File: config.mk
export PLATFORM = ihp-sg13g2
export DESIGN_NAME = sc_fifo_flags
export DESIGN_NICKNAME = d
export VERILOG_FILES = /design/src/rtl/sc_fifo_flags.sv
export SDC_FILE = /design/constraint.sdc
export NUM_CORES = 1
export LEC_CHECK = 0
export ABC_AREA = 0
export BUFFER_PORTS_ARGS = -buffer_cell sg13g2_buf_4
export CORE_ASPECT_RATIO = 1.4
export CORE_MARGIN = 22
export CORE_UTILIZATION = 51
export CTS_BUF_LIST = sg13g2_buf_2 sg13g2_buf_4 sg13g2_buf_8
export DETAILED_ROUTE_END_ITERATION = 6
export PLACE_DENSITY = 0.73
export SLEW_MARGIN = 15
export SYNTH_ARGS = -nofsm -noshare
export SYNTH_HDL_FRONTEND = slang
export SYNTH_SLANG_ARGS = --single-unit
export TNS_END_PERCENT = 20
File: constraint.sdc
create_clock -name clk_i -period 1.1 [get_ports clk_i]
set_clock_uncertainty 0.1 [all_clocks]
set_input_delay 0 -clock clk_i [delete_from_list [all_inputs] [get_ports clk_i]]
set_output_delay 0 -clock clk_i [all_outputs]
set_load 0.01 [all_outputs]
File: src/rtl/sc_fifo_flags.sv
// Single-clock FIFO with a register-array memory, exact fill count and registered flags.
// Optional sticky overflow/underflow detection is built only when SC_FIFO_FLAGS_ERR_EN is defined.
module sc_fifo_flags #(
  parameter int unsigned DWIDTH             = 8,
  parameter int unsigned AWIDTH             = 4,
  parameter int unsigned SHOWAHEAD          = 0,
  parameter int unsigned ALMOST_FULL_VALUE  = 2**AWIDTH - 2,
  parameter int unsigned ALMOST_EMPTY_VALUE = 2
) (
  input  logic              clk_i,
  input  logic              srst_i,
  input  logic [DWIDTH-1:0] data_i,
  input  logic              wrreq_i,
  input  logic              rdreq_i,
  output logic [DWIDTH-1:0] q_o,
  output logic              empty_o,
  output logic              full_o,
  output logic [AWIDTH:0]   usedw_o,
  output logic              almost_full_o,
  output logic              almost_empty_o,
  output logic              overflow_o,
  output logic              underflow_o
);

  localparam int unsigned     DEPTH   = 2**AWIDTH;
  localparam logic [AWIDTH:0] CNT_MAX = (AWIDTH+1)'(DEPTH);
  localparam logic [AWIDTH:0] CNT_ONE = (AWIDTH+1)'(1);
  localparam logic [AWIDTH:0] AF_TH   = (AWIDTH+1)'(ALMOST_FULL_VALUE);
  localparam logic [AWIDTH:0] AE_TH   = (AWIDTH+1)'(ALMOST_EMPTY_VALUE);
  localparam logic [AWIDTH-1:0] PTR_ONE = AWIDTH'(1);

  logic [DWIDTH-1:0] mem_q [DEPTH];
  logic [AWIDTH-1:0] wr_ptr_q, rd_ptr_q;
  logic [AWIDTH:0]   count_q, count_d;
  logic              empty_q, full_q, afull_q, aempty_q;
  logic              wr_acc, rd_acc;

  // Acceptance uses registered flags only, so a full FIFO drops a write even when a read frees a slot.
  always_comb begin
    wr_acc  = wrreq_i & ~full_q;
    rd_acc  = rdreq_i & ~empty_q;
    count_d = count_q;
    case ({wr_acc, rd_acc})
      2'b10:   count_d = count_q + CNT_ONE;
      2'b01:   count_d = count_q - CNT_ONE;
      default: count_d = count_q;
    endcase
  end

  always_ff @(posedge clk_i) begin
    if (!srst_i && wr_acc) begin
      mem_q[wr_ptr_q] <= data_i;
    end
  end

  always_ff @(posedge clk_i) begin
    if (srst_i) begin
      wr_ptr_q <= '0;
      rd_ptr_q <= '0;
      count_q  <= '0;
      empty_q  <= 1'b1;
      full_q   <= 1'b0;
      afull_q  <= 1'b0;
      aempty_q <= 1'b1;
    end else begin
      if (wr_acc) wr_ptr_q <= wr_ptr_q + PTR_ONE;
      if (rd_acc) rd_ptr_q <= rd_ptr_q + PTR_ONE;
      count_q  <= count_d;
      empty_q  <= (count_d == '0);
      full_q   <= (count_d == CNT_MAX);
      afull_q  <= (count_d >= AF_TH);
      aempty_q <= (count_d < AE_TH);
    end
  end

  generate
    if (SHOWAHEAD != 0) begin : g_show
      assign q_o = mem_q[rd_ptr_q];
    end else begin : g_norm
      logic [DWIDTH-1:0] q_q;
      always_ff @(posedge clk_i) begin
        if (srst_i) begin
          q_q <= '0;
        end else if (rd_acc) begin
          q_q <= mem_q[rd_ptr_q];
        end
      end
      assign q_o = q_q;
    end
  endgenerate

`ifdef SC_FIFO_FLAGS_ERR_EN
  logic ovf_q, unf_q;

  always_ff @(posedge clk_i) begin
    if (srst_i) begin
      ovf_q <= 1'b0;
      unf_q <= 1'b0;
    end else begin
      if (wrreq_i && full_q)  ovf_q <= 1'b1;
      if (rdreq_i && empty_q) unf_q <= 1'b1;
    end
  end

  assign overflow_o  = ovf_q;
  assign underflow_o = unf_q;
`else
  assign overflow_o  = 1'b0;
  assign underflow_o = 1'b0;
`endif

  assign empty_o        = empty_q;
  assign full_o         = full_q;
  assign usedw_o        = count_q;
  assign almost_full_o  = afull_q;
  assign almost_empty_o = aempty_q;

endmodule

Word-level counts from Yosys, hierarchy flattened
Memories as Yosys holds them, arrays and structs flattened. A register that Yosys moved wholly into a read port is not among the register bits.
Index checks and enable logic that the tools add are counted.

cells by class
  $add $sub $neg = 4
  magnitude comparators = 2
  eq/ne operators = 3
  mux-type cells = 3
  bitwise gates (word level) = 4
  reduce and logical (&&, ||, !) cells = 3

operator list
  kind                                                                                 number
  5-bit one-hot mux with 2 select lines                                                1
  4-bit by 1-bit adder with 4-bit output, second input constant                        2
  5-bit by 1-bit adder with 5-bit output, second input constant                        1
  5-bit == test, second input constant                                                 1
  5-bit by 4-bit greater-or-equal comparator with 1-bit output, second input constant  1
  5-bit zero test                                                                      1
  5-bit by 2-bit < comparator with 1-bit output, second input constant                 1
  5-bit by 1-bit subtractor with 5-bit output, second input constant                   1
  1-bit bitwise AND                                                                    2
  2-bit by 1-bit == test with 1-bit output, second input constant                      1
  2-bit == test, second input constant                                                 1
  1-bit two-way mux                                                                    2
  1-bit NOT                                                                            2
  1-bit logical AND                                                                    1
  1-bit zero test                                                                      1

word-level totals
  register bits after elaboration = 17
  memory bits (writable) = 128
  input bits = 12
  output and inout bits = 19
  word-level logic and storage cells = 27
  memories kept = 1

memories
  name   words  width  rd ports  clocked after memory_dff  write ports  RTL line  RTL
  mem_q  16     8      1         1                         1            32        logic [DWIDTH-1:0] mem_q [DEPTH];

Longest topological paths before layout
Gate-level depths: netlist of run 1.

  depth after elaboration = 5
  mapped depth = 7

Worst setup path after synthesis of run 1
Ideal clock, no wire load.

  kind = register to register
  start point = reg rd_ptr_q[0]
  end point = reg g_norm.q_q[1], in the netlist q_o[1] (read register of mem_q)
  arrival = 954 ps
  required time = 874 ps
  setup slack = -80 ps
  stages on the path, launching flop included = 7
  clock period less this slack = 1180 ps
  path through = dfrbpq_1 -> buf_2 -> buf_4 -> mux4_1 -> mux2_1 -> a22oi_1 -> o21ai_1

RTL lines
  item                    RTL line  RTL
  start, declared         33        logic [AWIDTH-1:0] wr_ptr_q, rd_ptr_q;
  start signal, assigned  67        if (rd_acc) rd_ptr_q <= rd_ptr_q + PTR_ONE;
  end, declared           80        logic [DWIDTH-1:0] q_q;

Final worst setup path of run 1
  start point = reg full_q, in the netlist full_o
  end point = mem mem_q[14][5]

between the ends
  longest elaborated chain between the ends = 5

RTL lines
  item                                     RTL line  RTL
  start, declared                          35        logic empty_q, full_q, afull_q, aempty_q;
  start signal, assigned                   70        full_q <= (count_d == CNT_MAX);
  1-bit NOT                                40        wr_acc = wrreq_i & ~full_q;
  1-bit bitwise AND                        40
  1-bit logical AND                        51        if (!srst_i && wr_acc) begin
  1-bit two-way mux                        51
  1-bit two-way mux (not written as such)  52        mem_q[wr_ptr_q] <= data_i;
  end, declared                            32

Every way passes these cells.

==> flow_summary.ini, run 1 <==
[setup_path]
cp_cell_sequence = nor2b_2 > nand4_1 > buf_4 > nor3_2 > buf_2 > mux2_1
cpPeakStageDelay_ps = 190
cp-start-kind = register
worstPathArrival_ps = 1280
path_max_fanout = 6
slowest_stage = dfrbpq_2
r2r_slack_ps = -100
cp.required_ps = 1180
path_class = register to register
end_kind = register

[route]
wl_metal4_um = 1090
drc = 0
routed_wirelength_um = 24300
wl_per_cell_um = 28.0
drtPass1Iterations = 4
ant_nets = 0
dr_wl_metal3_um = 9810
viasPerCell = 5.83
metal2Wirelength_um = 13400
vias = 5063
initialDrtViolationCount = 289

[synth]
synth_cell_types = 32
synth.avg_cell_area_um2 = 22.9
yosysWarnings = 1
netlist_area_um2 = 13300
synth-seq-area-share_pct = 56.4
synth.most_common_cell = dfrbpq_1
synth_flop_cell = dfrbpq_1
synth_top_area_share_pct = 56.4
ys_ff_latch = 153
synth.area.top_cells = dfrbpq_1 56%, mux2_1 19%, mux4_1 5.2%
yosysTopAreaCell = dfrbpq_1
synth_common_cells = 153 x dfrbpq_1, 142 x mux2_1, 32 x buf_1, 31 x o21ai_1, 30 x nand2b_1
syn_inst = 580

[global_routing]
antenna_found_initial = 0
grt_start_max_net_pins = 17
grt_pass1_vias = 5372
grt_first_pass_wirelength_um = 37700
track_usage_pct = 7.84
grt.overflow.total = 0

[placement]
post-dp-hpwl_um = 18000
gp_congestion = 0.503
numPortBuffers = 28

[power]
p_per_area_nw_per_um2 = 905
cellLeakagePower_nw = 674
vdd_drop_max_v = 0.0200

[cells_and_area]
syn2layout_area_growth_pct = 28.1
layout-drive-gt1-share_pct = 19.2
final_net_count = 876
insertedDiodeCount = 0
fill_cells = 1160

[clock_tree]
root_buffer = buf_8
htreeDepth = 5
insertion_delay_ps = 300
clock_path_buffers = 3
cts-buffers-inserted = 49
path_clk_slew_ps = 30
cts.sinks = 153
ctsHoldBuffers = 11
cts_tree = done

[sta]
tns_ps = -5670
grt_setup_unrepaired = yes
fmax_ghz = 0.835
setup_viol = 123
layout_setup_ws_ps = -97.9
tightestPinTransition_ps = 232
hold_viol_final = 2
timing.hold.ws_ps = -12.9
fin_crit_sh_pct = 109
drv_fanout = 1
drv_slew = 0
post-route-min-period_ps = 1200
slew_headroom_pct = 90.7

[floorplan]
die_h_um = 235
tap_cells = 0
io_pins = 31
fp.coreArea_um2 = 25700
rows = 50
dieArea_um2 = 42400
die_x_um = 180
start_util_pct = 51.7

[hold_path]
hold_path_class = input port to register

[run_status]
status = complete, but fails checks
violations = negative hold slack, max-fanout violations, negative setup slack

[run]
cap_violations = 0
-- kinds of logic (layout without fill, tap and decap cells) --
kind of cell    Yosys count  in the layout  synth area share (%)
mux                     160            160                  24.6
xor+xnor                 10             10                  1.09
buf+inv                  67            203                  4.73
other cells               2            155                 0.109
simple gates            134            134                  9.07
flops                   153            153                  56.4
compound gates           54             54                  4.00
-- worst max-delay path: cells and delay by family (launching register included) --
kind | cells | cell delay (ps)
AND/OR/NAND/NOR | 3 | 370
multiplexers | 1 | 160
flip-flops | 1 | 190
buffers and inverters | 2 | 260
-- per-stage QoR --
step           cell area, µm²  worst slack [ps]  total power [W]  util [%]  cells
2_1_floorplan           14400             -28.5          0.00970         -    733
3_3_place_gp            15300              -102           0.0102      59.6    792
3_5_place_dp            15300              -106           0.0103      59.6    792
4_1_cts                 16900             -67.6           0.0154      65.9    867
5_1_grt                 17000              -156           0.0159      66.3    869
6_report                17000             -97.9           0.0154      66.3    869
-- repair_timing --
item / 4_1_cts / 5_1_grt
endpoints found under the hold margin: 105 / 2
pin swaps: 13 / 5
resized for setup: 31 / 23
setup buffers: 8 / 2
endpoints found under the setup margin: 138 / 144
-- registers in the layout (all words and copies together) (netlist names) --
register        flops
mem_q             128
empty_o             1
almost_empty_o      1
almost_full_o       1
wr_ptr_q            4
usedw_o             5
rd_ptr_q            4
q_o                 8
full_o              1
-- layer usage --
layer | global-route usage [%] | vias up | share of wire [%]
Metal5 | 0 | - | 0.0082
Metal2 | 21.1 | 2308 | 55
Metal1 | - | 2614 | -
Metal4 | 0.323 | 2 | 4.5
Metal3 | 11.3 | 139 | 40
-- path summary, 6_finish.rpt --
| check | startpoint | to | cells past startpoint |
|---|---|---|---|
| worst max-delay path | full_o$_SDFF_PP0_ | mem_q[14][5]$_DFFE_PP_ | 6 |
| worst min-delay path | wrreq_i | wr_ptr_q[0]$_SDFFE_PP0P_ | 5 |
| worst max register to register | full_o$_SDFF_PP0_ | mem_q[14][5]$_DFFE_PP_ | 6 |
| worst min register to register | mem_q[2][5]$_DFFE_PP_ | mem_q[2][5]$_DFFE_PP_ | 1 |
-- layout by cell type, fill, tap and decap left out, drive strengths merged --
cell,synthesis,layout
and4,1,1
or2,1,1
tielo,1,2
o21ai,31,31
a21oi,4,4
nand2b,32,32
xnor2,6,6
and3,2,2
dfrbpq,153,153
nor4,2,2
tiehi,1,153
xor2,4,4
dlygate4sd3,0,11
nand2,21,21
nor2,23,23
nor3,7,7
a21o,2,2
inv,5,12
nand3,20,20
a221oi,1,1
nor2b,12,12
mux4,18,18
mux2,142,142
and2,4,4
buf,62,180
a22oi,16,16
nand4,9,9
-- power by group --
part           switching [W]  internal, W
clock                0.00174      0.00327
sequential          0.000233      0.00832
combinational       0.000761      0.00107
total                0.00273       0.0127
-- cell type report --
cell class                      instances  area [µm²]  share of cell area [%]
Multi-Input combinational cell        358        5260                    30.9
Tie cell                              155        1120                    6.61
Inverter                                5        29.0                   0.171
Clock buffer                           49        1160                    6.79
Timing Repair Buffer                  142        1900                    11.2
Sequential cell                       153        7500                    44.1
Clock inverter                          7        38.1                   0.224
Note: power is estimated with default switching activity, not from simulation.
==> run 2, diff against run 1 <==
Settings changed: CTS_BUF_LIST sg13g2_buf_2 sg13g2_buf_4 sg13g2_buf_8 to unset.
==> run 2 against run 1 <==
The run still ends with negative hold slack, max-fanout violations, negative setup slack unresolved. Non-clock buffer count down 6. Power up 7.7%. Utilization is 0.93 points higher. Sequential cell count unchanged. First-iteration DRC count increased by 9.0%. Via count fell by 0.30%. Final area grew 1.4%. Clock-buffer cell count did not move. Critical path depth unchanged. Routed wire length rose by 0.44%. Critical endpoint unchanged. Largest cell class unchanged. Largest power group unchanged. Highest routed layer unchanged.
==> flow_summary.ini, run 2 (synthesized netlist as in run 1, its figures left out) <==
[clock_tree]
cts-buffers-inserted = 49
cts_tree = done
root_buffer = buf_8
cts.sinks = 153
insertion_delay_ps = 370
ctsHoldBuffers = 10
path_clk_slew_ps = 30
htreeDepth = 5
clock_path_buffers = 3

[sta]
slew_headroom_pct = 91.3
tns_ps = -8100
post-route-min-period_ps = 1210
grt_setup_unrepaired = yes
layout_setup_ws_ps = -106
hold_viol_final = 2
drv_slew = 0
fmax_ghz = 0.829
drv_fanout = 1
fin_crit_sh_pct = 110
setup_viol = 131
tightestPinTransition_ps = 219
timing.hold.ws_ps = -69.8

[setup_path]
path_class = register to register
cp.required_ps = 1250
end_kind = register
path_max_fanout = 6
cp_cell_sequence = nor2b_2 > nand4_1 > buf_4 > nor3_2 > buf_2 > mux2_1
worstPathArrival_ps = 1360
cp-start-kind = register
cpPeakStageDelay_ps = 190
slowest_stage = dfrbpq_2

[route]
wl_per_cell_um = 28.3
routed_wirelength_um = 24400
wl_metal4_um = 1040
initialDrtViolationCount = 315
ant_nets = 0
viasPerCell = 5.85
metal2Wirelength_um = 13500
vias = 5048
drtPass1Iterations = 4
dr_wl_metal3_um = 9840
drc = 0

[power]
p_per_area_nw_per_um2 = 960
cellLeakagePower_nw = 670
vdd_drop_max_v = 0.0101

[global_routing]
antenna_found_initial = 0
track_usage_pct = 7.98
grt.overflow.total = 0
use_metal4_pct = 0.226
globalRoutemetal3Util_pct = 11.1
busiest_layer = Metal2
grtUsagemetal2_pct = 22.0
grt_first_pass_wirelength_um = 38200
grt_start_max_net_pins = 17
grt_pass1_vias = 5356

[cells_and_area]
top_register = mem_q
layout-drive-gt1-share_pct = 19.0
syn2layout_area_growth_pct = 29.9
insertedDiodeCount = 0
largest_register_ff_count = 128
layout_commonest_cell = tiehi
multi_input_area_um2 = 5260
stdcell_count = 863
fill_cells = 1125
final_util_pct = 67.2
final_net_count = 870
seqCellArea_um2 = 7500
final_cell_mix = 153 x tiehi, 149 x dfrbpq_1, 141 x mux2_1, 59 x buf_8, 50 x buf_1

[run_status]
violations = negative hold slack, max-fanout violations, negative setup slack
status = complete, but fails checks

[floorplan]
io_pins = 31
die_x_um = 180
die_h_um = 235
start_util_pct = 51.7
fp.coreArea_um2 = 25700
rows = 50
dieArea_um2 = 42400
tap_cells = 0

[placement]
gp_congestion = 0.503
post-dp-hpwl_um = 18000
numPortBuffers = 28
place_inst = 792

[run]
cap_violations = 0

[hold_path]
hold_path_class = input port to register
==> run 2: stage by stage <==
| step | power [W] | setup slack, ps | cell area (µm²) |
|---|---|---|---|
| floorplan | 0.00970 | -28.5 | 14400 |
| global placement | 0.0102 | -102 | 15300 |
| detailed placement | 0.0103 | -106 | 15300 |
| CTS | 0.0166 | -107 | 17200 |
| global route | 0.0170 | -180 | 17300 |
| finish | 0.0166 | -106 | 17300 |
==> run 2: final cells by class <==
cell class                      instances  area share, %
Clock buffer                           49           8.72
Inverter                                5          0.179
Tie cell                              155           6.52
Timing Repair Buffer                  136           10.4
Sequential cell                       153           43.5
Clock inverter                          7          0.221
Multi-Input combinational cell        358           30.5
==> run 2: timing repair <==
action	CTS	global route
cloned	0	0
gates resized for setup	31	16
setup buffers	2	3
pin swaps	10	10
setup endpoints to repair	144	145
endpoints found under the hold margin	148	2
==> run 2: worst max-delay path, delay by kind of cell, from the launching register on <==
kind,cells,cell delay [ps]
and+or+nand+nor,3,380
buffers and inverters,2,260
DFF,1,190
muxes,1,160
==> run 2: final timing paths <==
path	start	end	slack, ps	depth (start not counted)
min reg2reg	mem_q[14][1]$_DFFE_PP_	mem_q[14][1]$_DFFE_PP_	220	1
min	wrreq_i	wr_ptr_q[0]$_SDFFE_PP0P_	-70	5
max reg2reg	full_o$_SDFF_PP0_	mem_q[14][5]$_DFFE_PP_	-110	6
max	full_o$_SDFF_PP0_	mem_q[14][5]$_DFFE_PP_	-110	6
==> run 2: layer usage <==
layer / part of all wire [%] / vias up
Metal5: 0.14 / -
Metal4: 4.3 / 2
Metal3: 40 / 136
Metal2: 55 / 2308
Metal1: - / 2602
==> run 2: power by group <==
| part | internal [W] | total, W | switching, W |
|---|---|---|---|
| logic | 0.00103 | 0.00179 | 0.000755 |
| clock network | 0.00433 | 0.00624 | 0.00191 |
| registers | 0.00832 | 0.00855 | 0.000231 |
| total | 0.0137 | 0.0166 | 0.00290 |
==> run 3, diff against run 2 <==
Settings changed: SKIP_LAST_GASP set to 1.
==> run 3 against run 2 <==
The run ends with max-fanout violations, negative setup slack unresolved. Critical path depth unchanged. Global-route usage down 0.056 points. Non-clock buffer count up 11. Final area increased by 0.66%. Sequential share of layout area is 0.29 points lower. Power is 0.48% higher. Largest cell class unchanged. Largest power group unchanged. Highest routed layer is now Metal4.
==> flow_summary.ini, run 3 (synthesized netlist as in run 1, its figures left out) <==
[sta]
fmax_ghz = 0.841
grt_setup_unrepaired = yes
hold_viol_final = 0
layout_setup_ws_ps = -88.9
drv_slew = 0
tightestPinTransition_ps = 209
post-route-min-period_ps = 1190
tns_ps = -7410
fin_crit_sh_pct = 108
timing.hold.ws_ps = 67.4
drv_fanout = 1
slew_headroom_pct = 91.7
setup_viol = 135

[clock_tree]
cts-buffers-inserted = 49
insertion_delay_ps = 370
cts.sinks = 153
cts_tree = done
root_buffer = buf_8
htreeDepth = 5
clock_path_buffers = 3
path_clk_slew_ps = 30

[route]
initialDrtViolationCount = 303
ant_nets = 0
wl_per_cell_um = 28.3
drtPass1Iterations = 4
routed_wirelength_um = 24700
drc = 0
vias = 5121
viasPerCell = 5.86

[power]
vdd_drop_max_v = 0.0101
finalPower_w = 0.0167
p_per_area_nw_per_um2 = 959
cellLeakagePower_nw = 665

[floorplan]
tap_cells = 0
rows = 50
io_pins = 31
die_x_um = 180
start_util_pct = 51.7
fp.coreArea_um2 = 25700
die_h_um = 235
dieArea_um2 = 42400

[cells_and_area]
layout-drive-gt1-share_pct = 17.6
insertedDiodeCount = 0
top_register = mem_q
design_area_um2 = 17400
largest_register_ff_count = 128
fill_cells = 1115
layout_commonest_cell = tiehi
stdcell_count = 874
final_net_count = 881
syn2layout_area_growth_pct = 30.8
final_cell_mix = 153 x tiehi, 149 x dfrbpq_1, 140 x mux2_1, 63 x buf_1, 59 x buf_8

[setup_path]
path_delay_family = simple AND/OR/NAND/NOR gates
cp-start-kind = register
cp_cell_sequence = nand2b_2 > nor3_2 > buf_1 > mux2_1 > a21o_1 > a21o_1
r2r-end = almost_full_o$_SDFF_PP0_
r2r_start = empty_o$_SDFF_PP1_
ff2ff_path_depth = 6
crit_buf_inv = 1
slowest_stage = nor3_2
worstPathArrival_ps = 1340
path_max_fanout = 4
end_kind = register
path_class = register to register
cpMostUsedCell = a21o_1
cp.required_ps = 1250
cpPeakStageDelay_ps = 190
r2r_slack_ps = -90

[global_routing]
grt_start_max_net_pins = 17
track_usage_pct = 7.92
antenna_found_initial = 0
grt_first_pass_wirelength_um = 38000
grt.overflow.total = 0
grt_pass1_vias = 5340

[run_status]
violations = max-fanout violations, negative setup slack
status = complete, but fails checks

[placement]
post-dp-hpwl_um = 18000
place_inst = 792
dpl_cell_area_um2 = 15300
gp_congestion = 0.503
numPortBuffers = 28

[hold_path]
hold_depth = 7
hold_path_class = input port to register
hp-start = wrreq_i
whs_endpoint = wr_ptr_q[0]$_SDFFE_PP0P_

[run]
cap_violations = 0
-- run 3: cell types whose count changed in the layout (fill, tap and decap cells not counted), sizes merged --
| cell | change |
|---|---|
| buf | +11 |
-- run 3: worst reg2reg max path, stage delays in order, from the launching register on --
cell and delay (ps):
dfrbpq_1 170, nand2b_2 160, nor3_2 200, buf_1 130, mux2_1 100, a21o_1 110
a21o_1 100
-- run 3: how the worst max path moves through the flow --
stage | start | to | slack [ps] | cells after the start
4_1_cts | full_o$_SDFF_PP0_ | mem_q[2][0]$_DFFE_PP_ | -110 | 6
3_3_place_gp | rd_ptr_q[1]$_SDFFE_PP0P_ | q_o[3]$_SDFFE_PP0P_ | -100 | 5
6_report | empty_o$_SDFF_PP1_ | almost_full_o$_SDFF_PP0_ | -90 | 6
5_1_grt | full_o$_SDFF_PP0_ | mem_q[3][2]$_DFFE_PP_ | -180 | 6
2_1_floorplan | full_o$_SDFF_PP0_ | mem_q[13][0]$_DFFE_PP_ | -30 | 6
3_5_place_dp | full_o$_SDFF_PP0_ | mem_q[5][4]$_DFFE_PP_ | -110 | 6
-- run 3: timing repair --
item | 4_1_cts | 5_1_grt
gates resized for setup | 10 | 27
pin swaps | 3 | 15
endpoints found under the hold margin | 148 | 0
setup buffers | 2 | 15
setup endpoints to repair | 144 | 147
hold buffers | 10 | 0
-- run 3: final cells by class --
class / instances / area [µm²] / share of cell area (%)
Clock buffer: 49 / 1500 / 8.66
Multi-Input combinational cell: 358 / 5230 / 30.1
Tie cell: 155 / 1120 / 6.48
Inverter: 5 / 27.2 / 0.157
Clock inverter: 7 / 38.1 / 0.219
Timing Repair Buffer: 147 / 1940 / 11.2
Sequential cell: 153 / 7500 / 43.2
-- run 3: layer usage --
| metal | routed length [µm] | part of all wire, % | track usage (%) |
|---|---|---|---|
| Metal2 | 13500 | 55 | 21.8 |
| Metal3 | 9960 | 40 | 11.1 |
| Metal4 | 1240 | 5.0 | 0.183 |
| Metal5 | 0 | 0 | 0 |
-- run 3: per-stage QoR --
stage	util [%]	setup WS, ps
after floorplan	-	-28.5
after global placement	59.6	-102
after detailed placement	59.6	-106
after CTS	66.5	-107
after global routing	67.7	-180
final	67.7	-88.9
-- run 3: power breakdown --
group / switching, W / internal, W / total [W]
clock: 0.00193 / 0.00433 / 0.00626
sequential: 0.000226 / 0.00832 / 0.00854
combinational: 0.000761 / 0.00109 / 0.00185
total: 0.00292 / 0.0137 / 0.0167
